===== src/rtl/rv_writeback_q_pkg.sv =====
// Shared definitions for the writeback stage: load/store function codes and
// the layout of one tag-queue entry.
package rv_writeback_q_pkg;

   localparam logic [2:0] LDST_B  = 3'b000;
   localparam logic [2:0] LDST_H  = 3'b001;
   localparam logic [2:0] LDST_L  = 3'b010;
   localparam logic [2:0] LDST_BU = 3'b100;
   localparam logic [2:0] LDST_HU = 3'b101;

   typedef struct packed {
      logic       is_load;
      logic [2:0] fun;
      logic [1:0] addr;
      logic [4:0] rd;
   } tag_t;

   localparam int TAG_W = $bits(tag_t);

   // Bits that take part in the WAW compare: only queued loads with matching rd.
   localparam tag_t WAW_MASK = '{is_load: 1'b1, fun: 3'b000, addr: 2'b00, rd: 5'h1f};

endpackage


===== src/rtl/rv_writeback_q_tag_fifo.sv =====
// In-order tag queue for outstanding memory ops; every slot is visible so the
// parent can search it for pending destination registers.
module rv_wb_tag_fifo #(
   parameter int DEPTH = 4,
   parameter int WIDTH = 11,
   localparam int PW = $clog2(DEPTH),
   localparam int CW = $clog2(DEPTH+1)
) (
   input  logic                        clk_i,
   input  logic                        rst_i,
   input  logic                        push_i,
   input  logic                        pop_i,
   input  logic [WIDTH-1:0]            data_i,
   output logic                        full_o,
   output logic                        empty_o,
   output logic [CW-1:0]               count_o,
   output logic [WIDTH-1:0]            head_o,
   output logic [DEPTH-1:0][WIDTH-1:0] entries_o,
   output logic [DEPTH-1:0]            valid_o
);

   logic [DEPTH-1:0][WIDTH-1:0] mem_q, mem_d;
   logic [PW-1:0]               wr_ptr_q, wr_ptr_d, rd_ptr_q, rd_ptr_d;
   logic [CW-1:0]               count_q, count_d;
   logic                        do_push, do_pop;
   logic [PW-1:0]               off;

   assign full_o    = (count_q == CW'(DEPTH));
   assign empty_o   = (count_q == '0);
   assign count_o   = count_q;
   assign head_o    = mem_q[rd_ptr_q];
   assign entries_o = mem_q;

   // A pop in the same cycle never makes room for a push into a full queue.
   assign do_push = push_i & ~full_o;
   assign do_pop  = pop_i & ~empty_o;

   always_comb begin
      mem_d    = mem_q;
      wr_ptr_d = wr_ptr_q;
      rd_ptr_d = rd_ptr_q;
      if (do_push) begin
         mem_d[wr_ptr_q] = data_i;
         wr_ptr_d        = wr_ptr_q + 1'b1;
      end
      if (do_pop) begin
         rd_ptr_d = rd_ptr_q + 1'b1;
      end
      count_d = count_q + CW'(do_push) - CW'(do_pop);
   end

   always_comb begin
      valid_o = '0;
      off     = '0;
      for (int i = 0; i < DEPTH; i++) begin
         off        = PW'(i) - rd_ptr_q;
         valid_o[i] = (CW'(off) < count_q);
      end
   end

   always_ff @(posedge clk_i or posedge rst_i) begin
      if (rst_i) begin
         mem_q    <= '0;
         wr_ptr_q <= '0;
         rd_ptr_q <= '0;
         count_q  <= '0;
      end else begin
         mem_q    <= mem_d;
         wr_ptr_q <= wr_ptr_d;
         rd_ptr_q <= rd_ptr_d;
         count_q  <= count_d;
      end
   end

endmodule


===== src/rtl/rv_writeback_q.sv =====
// Writeback stage: retires memory responses in issue order, extracts load data
// and shares the single register-file write port with ALU results.
module rv_writeback_q
   import rv_writeback_q_pkg::*;
#(
   parameter int DEPTH = 4
) (
   input  logic                         clk_i,
   input  logic                         rst_i,
   input  logic                         w_stall_i,
   output logic                         w_stall_req_o,
   input  logic                         x_valid_i,
   input  logic                         x_load_i,
   input  logic                         x_store_i,
   input  logic                         x_fence_i,
   input  logic [2:0]                   x_fun_i,
   input  logic [1:0]                   x_dm_addr_i,
   input  logic [4:0]                   x_rd_i,
   input  logic [31:0]                  x_rd_value_i,
   input  logic                         x_rd_write_i,
   input  logic [31:0]                  dm_data_l_i,
   input  logic                         dm_load_done_i,
   input  logic                         dm_store_done_i,
   output logic [31:0]                  rf_rd_value_o,
   output logic [4:0]                   rf_rd_o,
   output logic                         rf_rd_write_o,
   output logic [$clog2(DEPTH+1)-1:0]   pending_o,
   output logic                         err_o
);

   localparam int CW = $clog2(DEPTH+1);

   tag_t                        head, push_tag, waw_key;
   logic [TAG_W-1:0]            head_bits;
   logic [DEPTH-1:0][TAG_W-1:0] entries;
   logic [DEPTH-1:0]            valid;
   logic                        full, empty;
   logic [CW-1:0]               count;
   logic                        is_mem, resp, resp_err, load_ret, store_ret, pop, push;
   logic                        accept, waw_hit, stall_req, alu_write;
   logic [7:0]                  ld_byte;
   logic [15:0]                 ld_half;
   logic [31:0]                 ld_value;
   logic                        err_q, err_d;

   assign head      = tag_t'(head_bits);
   assign push_tag  = '{is_load: x_load_i, fun: x_fun_i, addr: x_dm_addr_i, rd: x_rd_i};
   assign waw_key   = '{is_load: 1'b1, fun: 3'b000, addr: 2'b00, rd: x_rd_i};
   assign pending_o = count;
   assign err_o     = err_q;

   rv_wb_tag_fifo #(.DEPTH(DEPTH), .WIDTH(TAG_W)) u_tag_fifo (
      .clk_i     (clk_i),
      .rst_i     (rst_i),
      .push_i    (push),
      .pop_i     (pop),
      .data_i    (push_tag),
      .full_o    (full),
      .empty_o   (empty),
      .count_o   (count),
      .head_o    (head_bits),
      .entries_o (entries),
      .valid_o   (valid)
   );

   // A response that does not match the head (or arrives with nothing queued) is dropped.
   always_comb begin
      resp      = dm_load_done_i | dm_store_done_i;
      load_ret  = dm_load_done_i & ~dm_store_done_i & ~empty & head.is_load;
      store_ret = dm_store_done_i & ~dm_load_done_i & ~empty & ~head.is_load;
      pop       = load_ret | store_ret;
      resp_err  = resp & ~pop;
      err_d     = err_q | resp_err;
   end

   always_comb begin
      waw_hit = 1'b0;
      for (int i = 0; i < DEPTH; i++) begin
         if (valid[i] && (((entries[i] ^ waw_key) & WAW_MASK) == '0)) begin
            waw_hit = 1'b1;
         end
      end
   end

   always_comb begin
      is_mem    = x_load_i | x_store_i;
      stall_req = x_valid_i & ~rst_i &
                  ((is_mem & full) |
                   (x_rd_write_i & load_ret) |
                   (x_rd_write_i & (x_rd_i != 5'd0) & waw_hit) |
                   (x_fence_i & ~empty));
      accept    = x_valid_i & ~w_stall_i & ~stall_req;
      push      = accept & is_mem;
      alu_write = accept & x_rd_write_i & ~load_ret & (x_rd_i != 5'd0);
   end

   always_comb begin
      ld_byte  = 8'h00;
      ld_value = 32'h0;
      case (head.addr)
         2'd0:    ld_byte = dm_data_l_i[7:0];
         2'd1:    ld_byte = dm_data_l_i[15:8];
         2'd2:    ld_byte = dm_data_l_i[23:16];
         default: ld_byte = dm_data_l_i[31:24];
      endcase
      ld_half = head.addr[1] ? dm_data_l_i[31:16] : dm_data_l_i[15:0];
      case (head.fun)
         LDST_B:  ld_value = {{24{ld_byte[7]}}, ld_byte};
         LDST_BU: ld_value = {24'h0, ld_byte};
         LDST_H:  ld_value = {{16{ld_half[15]}}, ld_half};
         LDST_HU: ld_value = {16'h0, ld_half};
         LDST_L:  ld_value = dm_data_l_i;
         default: ld_value = 32'h0;
      endcase
   end

   // Load returns own the write port; the ALU gets it only when no load retires.
   always_comb begin
      rf_rd_write_o = 1'b0;
      rf_rd_o       = 5'd0;
      rf_rd_value_o = 32'h0;
      if (!rst_i) begin
         if (load_ret) begin
            rf_rd_write_o = (head.rd != 5'd0);
            rf_rd_o       = head.rd;
            rf_rd_value_o = ld_value;
         end else if (alu_write) begin
            rf_rd_write_o = 1'b1;
            rf_rd_o       = x_rd_i;
            rf_rd_value_o = x_rd_value_i;
         end
      end
   end

   assign w_stall_req_o = stall_req;

   always_ff @(posedge clk_i or posedge rst_i) begin
      if (rst_i) begin
         err_q <= 1'b0;
      end else begin
         err_q <= err_d;
      end
   end

endmodule


===== config.mk =====
export PLATFORM = ihp-sg13g2
export DESIGN_NAME = rv_writeback_q
export DESIGN_NICKNAME = d
export VERILOG_FILES = /design/src/rtl/rv_writeback_q_pkg.sv /design/src/rtl/rv_writeback_q_tag_fifo.sv /design/src/rtl/rv_writeback_q.sv
export SDC_FILE = /design/constraint.sdc
export NUM_CORES = 1
export LEC_CHECK = 0
export BUFFER_PORTS_ARGS = -buffer_cell sg13g2_buf_2
export CAP_MARGIN = 0
export CORE_MARGIN = 20
export CORE_UTILIZATION = 58
export DETAILED_ROUTE_END_ITERATION = 16
export PLACE_DENSITY = 0.94
export SETUP_SLACK_MARGIN = 0.5
export SYNTH_ARGS = -nofsm -noshare
export SYNTH_HDL_FRONTEND = slang
export SYNTH_SLANG_ARGS = --single-unit
export TNS_END_PERCENT = 100

===== constraint.sdc =====
create_clock -name clk_i -period 6.09 [get_ports clk_i]
set_input_delay 1.218 -clock clk_i [delete_from_list [all_inputs] [get_ports clk_i]]
set_output_delay 1.218 -clock clk_i [all_outputs]
set_load 0.03 [all_outputs]

==> results of run 1 <==
worst max-delay path by stage:
stage / endpoint / slack (ns) / cells after the start
after floorplan: rf_rd_value_o[20] / 1.92 / 7
after global placement: rf_rd_value_o[15] / 1.80 / 13
after detailed placement: rf_rd_value_o[15] / 1.66 / 13
after CTS: rf_rd_value_o[15] / 1.65 / 13
after global routing: rf_rd_value_o[8] / 1.41 / 13
final: rf_rd_value_o[15] / 1.63 / 13
registers in the layout, indices dropped and copies added (netlist names):
name	count
u_tag_fifo.rd_ptr_q	2
err_o	1
u_tag_fifo.wr_ptr_q	2
u_tag_fifo.entries_o	44
u_tag_fifo.count_o	3
kinds of logic (layout without fill, tap and decap cells):
group	after synthesis	after routing	synth area share
and+or+nand+nor	115	115	0.144
AOI/OAI and AO/OA	89	89	0.131
muxes	67	67	0.231
buffers and inverters	53	192	0.0695
DFF	52	52	0.368
xor gates and xnor gates	27	27	0.0567
cell usage after synthesis, types with 3 or more instances:
master	n
a21o_1	4
a21oi_1	24
a221oi_1	10
a22oi_1	17
and2_1	5
buf_1	14
buf_2	11
buf_4	10
dfrbpq_1	52
inv_1	16
mux2_1	48
mux4_1	19
nand2_1	52
nand2b_1	8
nand3b_1	4
nand4_1	7
nor2_1	13
nor2b_1	5
nor3_1	4
nor4_1	4
o21ai_1	34
or2_1	3
or3_1	3
xnor2_1	12
xor2_1	15
stage by stage:
stage	total power, W	utilization	cell area [um^2]	cells	hold slack [ns]
after floorplan	0.00148	-	6920	403	0.280
after global placement	0.00161	0.688	7940	529	0.272
after detailed placement	0.00165	0.688	7940	529	0.282
after CTS	0.00178	0.701	8090	542	0.297
after global routing	0.00187	0.701	8090	542	0.317
final	0.00179	0.701	8090	542	0.295
tightest hold or removal path, cell delays in order, from the launching register on:
cell and delay (ns):
dfrbpq_1 0.19, inv_1 0.03, o21ai_1 0.04
power by group:
part	switching (W)	internal [W]	total [W]
clock network	0.0000721	0.0000564	0.000129
registers	0.0000921	0.000682	0.000774
logic	0.000430	0.000454	0.000885
total	0.000594	0.00119	0.00179
routing by layer:
metal | GRT usage | share of wire | routed length [um] | vias to the layer above
Metal4 | 0 | 0.042 | 692 | 2
Metal1 | - | - | - | 1782
Metal2 | 0.262 | 0.51 | 8500 | 1692
Metal3 | 0.147 | 0.44 | 7380 | 154
Metal5 | 0 | 0.0015 | 25 | -
layout make-up:
class,count,share of cell area
Inverter,16,0.0108
Timing Repair Buffer,163,0.175
Clock buffer,9,0.0162
Clock inverter,4,0.00269
Multi-Input combinational cell,298,0.481
Sequential cell,52,0.315
==> key figures, run 1 <==
Status
  • Status: finished clean

Placement
  • Dpl hpwl: roughly 14000 um
  • Port Buf Inserts: about 130
  • Pre-CTS setup slack: 1.66 ns
  • Final GP Congestion: approximately 0.55

Synth
  • Netlist cell types: 31
  • Ys flop type: dfrbpq_1
  • Sequential fraction of the synthesis area: 0.368
  • Synth top area share: 0.368
  • Yosys warning count: 1
  • Synth Cell Area: between 6000 and 7000 um^2
  • Ranking of synthesized cells by area: dfrbpq_1 37%, mux2_1 13%, mux4_1 10%, nand2_1 5.5%, o21ai_1 4.5%
  • Seq cells post-synth: between 50 and 60
  • Syn nets: slightly below 500
  • Gate Count Post-Synth: ~400
  • Syn_area_per_cell: about 17 um^2
  • Area leader, netlist: dfrbpq_1

Setup path
  • Reg-to-reg slack, setup: 3.22 ns
  • CP Cell Sequence: buf_2 -> buf_1 -> xor2_1 -> nor4_1 -> and4_1 -> a22oi_1 -> nand3_1 -> nor4_1 -> buf_1 -> buf_1 -> a22oi_1 -> o21ai_1 -> buf_2
  • Crit path largest cell delay: approximately 0.46 ns
  • Worst Setup SP: x_rd_i[1]
  • Reg2reg path depth: 8
  • Critical Path RT: between 4 and 5 ns
  • Kind of cell adding the most delay to the critical path: simple AND/OR/NAND/NOR gates
  • Critical Path Fanout Max: 8
  • Buffers & Inverters on Critical Path: 5
  • Startpoint types: input port
  • Reg-to-reg startpoint: u_tag_fifo.rd_ptr_q[0]
  • Most used cell, CP: buf_1
  • Crit Reg-Reg Endpoint: u_tag_fifo.entries_o[19]
  • Critical path class: in -> out
  • CP arrival: between 3 and 4 ns
  • Slowest cell on crit path: nor4_1
  • Critical path endpoint category: primary output

STA
  • Final hold vios: 0
  • Fin Clk Skew: roughly 0.0046 ns
  • Setup TNS: 0 ns
  • Period utilization: 0.732
  • Max-fanout violation count: 0
  • Fmax achieved: 224 MHz
  • Endpoints failing setup: 0
  • RSZ-0062 raised after global routing: no
  • Slew margin rel.: 0.753
  • Period minus WS final: 4.46 ns
  • Slew Viols, Final: 0
  • Worst-Margin Slew: roughly 0.62 ns
  • Final WS setup: between 1.5 and 2 ns

Hold path
  • Hold wc startpoint: err_o
  • HP Class: reg -> reg
  • Worst Hold Path EP: err_o
  • Hold path cells: 2

Power and ir drop
  • Pwr/cell area: about 220 nW/um^2
  • VDD IR max: 2.56 mV
  • Leak pwr: between 200 and 300 nW

Clock tree
  • Maximum clock path buffer count: 2
  • Clock Sinks: 52
  • CTS H-tree lvls: 3
  • Worst-skew pair later-pin latency: ~0.23 ns
  • CTS tree: done
  • Post-CTS Setup Bufs: 0
  • Num CTS Buffers: 9
  • Clk root buf: buf_4
  • CTS resizes: 0
  • Hold_buf cts: 0
  • Clk slew on worst S/H paths: around 0.050 ns

Floorplanning
  • Die Area: roughly 22000 um^2
  • Tapcells: 0
  • Die height: 149 um
  • # IOs: approximately 130
  • Total core area: ~12000 um^2
  • Initial Util: 0.600
  • Width of the die: between 100 and 150 um
  • FP Rows: 28

Global routing
  • Largest net degree at the start of global routing: 9
  • GRT Total Usage: 0.0989
  • Initial antenna violation count: 0
  • Number of global-route vias before repair: approximately 3.4k
  • First-pass GRT wire length: around 25000 um
  • Global route total overflow: 0

Drt
  • Iter 0 DRT Violations: around 340
  • Drt drc: 0
  • Routed WL: approximately 17000 um
  • Routed Antenna Nets: 0
  • Routed vias/inst: approximately 6.7
  • Vias: roughly 3.6k
  • Drt first pass iters: 5
  • Wire length per cell: approximately 31 um

Layout
  • # fillers: 519
  • Area delta synth->final: 16.9%
  • Commonest non-fill, non-tap cell in the layout: buf_2
  • Share of cells above drive strength 1: 0.251
  • Multi-input logic area: slightly below 4000 um^2
  • Seq. cell area: 2550 um^2
  • Ant diodes: 0
  • # nets final: 624
  • Leading cell types in the layout, fill and taps excluded: 126 x buf_2, 52 x nand2_1, 52 x dfrbpq_1, 48 x mux2_1, 37 x buf_1

Flow run
  • MaxCap Viol Count: 0
Note: power is estimated with default switching activity, not from simulation.
==> run 2: changes to the inputs <==
--- a/config.mk
+++ b/config.mk
@@ -8,9 +8,9 @@
 export BUFFER_PORTS_ARGS = -buffer_cell sg13g2_buf_2
 export CAP_MARGIN = 0
 export CORE_MARGIN = 20
-export CORE_UTILIZATION = 58
+export CORE_UTILIZATION = 49
 export DETAILED_ROUTE_END_ITERATION = 16
-export PLACE_DENSITY = 0.94
+export PLACE_DENSITY = 0.85
 export SETUP_SLACK_MARGIN = 0.5
 export SYNTH_ARGS = -nofsm -noshare
 export SYNTH_HDL_FRONTEND = slang
==> constraint.sdc (replaced) <==
create_clock -name clk_i -period 4.05 [get_ports clk_i]
set_input_delay 0.81 -clock clk_i [delete_from_list [all_inputs] [get_ports clk_i]]
set_output_delay 0.81 -clock clk_i [all_outputs]
set_load 0.03 [all_outputs]
==> key figures, run 2 (synthesis gave the netlist of run 1 again) <==
STA
  • Max-fanout violation count: 0 (unchanged)
  • Worst-Margin Slew: 0.467 ns (-0.152 ns)
  • Fmax achieved: 296 MHz
  • RSZ-0062 raised after global routing: no
  • Period minus WS final: about 3.4 ns
  • Fin Clk Skew: 0.00900 ns (+0.00436 ns)
  • Slew Viols, Final: 0 (unchanged)
  • Final hold vios: 0 (unchanged)
  • Setup TNS: 0 ns (unchanged)
  • Endpoints failing setup: 0 (unchanged)
  • Slew margin rel.: 0.814 (+0.0606)
  • Period utilization: 0.833

Global routing
  • Initial antenna violation count: 0 (unchanged)
  • First-pass GRT wire length: 26100 um (+6.0%)
  • Number of global-route vias before repair: 3734 (+9.1%)
  • Largest net degree at the start of global routing: 9 (unchanged)
  • GRT Total Usage: 0.0897 (-0.00912)
  • Global route total overflow: 0 (unchanged)

Floorplanning
  • Die height: 159 um (+6.4%)
  • Die Area: 25200 um^2 (+13%)
  • # IOs: 127 (unchanged)
  • Total core area: 13400 um^2 (+17%)
  • FP Rows: 30 (+7.1%)
  • Initial Util: 0.515 (-0.0853)
  • Tapcells: 0 (unchanged)
  • Width of the die: 159 um (+6.4%)

Drt
  • Routed vias/inst: 6.81 (+1.7%)
  • Metal2 wire length: 7820 um (-8.0%)
  • Wire length per cell: 31.2 um (+2.0%)
  • Iter 0 DRT Violations: 268 (-22%)
  • Vias: 3720 (+2.5%)
  • Routed wl Metal3: 8420 um (+14%)
  • Drt first pass iters: 4 (-1)
  • Routed Antenna Nets: 0 (unchanged)
  • Drt drc: 0 (unchanged)
  • Routed wl Metal4: 772 um (+12%)
  • Routed WL: 17100 um (+2.8%)

Power and ir drop
  • VDD IR max: 6.09 mV (+140%)
  • Pwr/cell area: 332 nW/um^2 (+50%)
  • Clk network pwr share: 0.073 (about the same)
  • Switch Pwr: 0.000901 W (+52%)
  • Leak pwr: 388 nW (+43%)
  • Register share of total power: 0.432 (about the same)
  • Sw Ratio: 0.334 (+0.00168)
  • Comb pwr share: 0.496 (about the same)
  • P_int: 0.00180 W (+51%)

Status
  • Status: finished clean

Clock tree
  • CTS H-tree lvls: 3 (unchanged)
  • Hold_buf cts: 0 (unchanged)
  • CTS tree: done
  • Clk root buf: buf_4
  • Clock Sinks: 52 (unchanged)
  • Clk slew on worst S/H paths: 0.05 ns (about the same)
  • Num CTS Buffers: 9 (unchanged)
  • Maximum clock path buffer count: 2 (unchanged)
  • Worst-skew pair later-pin latency: 0.24 ns (about the same)

Setup path
  • Critical Path Fanout Max: 8 (unchanged)
  • Critical path endpoint category: primary output
  • Critical path class: in -> out
  • Startpoint types: input port
  • Critical Path RT: 3.24 ns (-1.63 ns)
  • CP arrival: 2.57 ns (-0.67 ns)

Layout
  • Commonest non-fill, non-tap cell in the layout: buf_2
  • # nets final: 628 (+0.64%)
  • Final design utilization: 0.605 (-0.0965)
  • Leading cell types in the layout, fill and taps excluded: 128 x buf_2, 52 x nand2_1, 52 x dfrbpq_1, 48 x mux2_1, 39 x buf_1
  • Ant diodes: 0 (unchanged)
  • Share of cells above drive strength 1: 0.255 (+0.00366)
  • Area delta synth->final: 17.5%
  • Max FFs per register: 44 (unchanged)

Placement
  • Dpl hpwl: 14200 um (+2.3%)
  • Port Buf Inserts: 126 (unchanged)
  • Final GP Congestion: 0.656 (+20%)

Hold path
  • HP Class: reg -> reg

Flow run
  • MaxCap Viol Count: 0 (unchanged)
run 2: cell types whose count changed in the layout (fill, tap and decap cells not counted):
cell	change
buf_1	+2
buf_2	+2
nor4_1	-1
nor4_2	+1
run 2: cell type report:
| cell class | count | area [um^2] |
|---|---|---|
| fillers | 676 | 5310 |
| clock inverters | 4 | 21.8 |
| inverters | 16 | 87.1 |
| flip-flops and latches | 52 | 2550 |
| clock buffers | 9 | 131 |
| repair buffers | 167 | 1440 |
| multi-input cells | 298 | 3900 |
run 2: timing repair:
action                                  4_1_cts  5_1_grt
pin swaps                                     0        1
endpoints found under the setup margin       12       12
setup buffers                                 0        2
gates resized for setup                       1        0
cloned                                        0        0
run 2: final timing paths:
path | start | end | slack, ns | cells after the start
max reg2reg | u_tag_fifo.rd_ptr_q[1] | u_tag_fifo.entries_o[23] | 1.30 | 10
min reg2reg | err_o | err_o | 0.29 | 2
max | x_rd_i[0] | rf_rd_value_o[8] | 0.67 | 14
min in group asynchronous | rst_i | u_tag_fifo.entries_o[15] | 1.16 | 3
min | err_o | err_o | 0.29 | 2
max in group asynchronous | rst_i | u_tag_fifo.entries_o[6] | 2.38 | 5
run 2: metal layers:
metal,vias up,part of all wire,global-route usage
Metal4,4,0.045,0.000715
Metal3,156,0.49,0.153
Metal5,-,0.0028,0
Metal2,1767,0.46,0.212
Metal1,1793,-,-
run 2: per-stage QoR:
step / area, um^2 / worst slack (ns) / power, W / hold WS, ns / std cells
global placement: 7950 / 0.632 / 0.00244 / 0.275 / 531
floorplan: 6920 / 0.695 / 0.00222 / 0.280 / 403
global route: 8130 / 0.543 / 0.00284 / 0.337 / 546
CTS: 8120 / 0.575 / 0.00268 / 0.301 / 544
finish: 8130 / 0.675 / 0.00270 / 0.290 / 546
detailed placement: 7950 / 0.415 / 0.00248 / 0.287 / 531
run 2: power groups by stage:
stage,logic [W],registers [W],clock network [W]
3_5_place_dp,0.00131,0.00118,0
5_1_grt,0.00143,0.00118,0.000222
2_1_floorplan,0.00110,0.00112,0
4_1_cts,0.00132,0.00117,0.000202
3_3_place_gp,0.00128,0.00116,0
6_report,0.00134,0.00116,0.000196
run 2: critical path, cell delays in order:
cell and delay [ns]:
buf_2 0.08, buf_1 0.16, xor2_1 0.17, nor4_1 0.08
and4_1 0.10, a22oi_1 0.08, nand3_1 0.23, nor4_2 0.13
buf_2 0.13, buf_1 0.16, buf_2 0.15, nand2_1 0.07
o21ai_1 0.06, buf_2 0.16
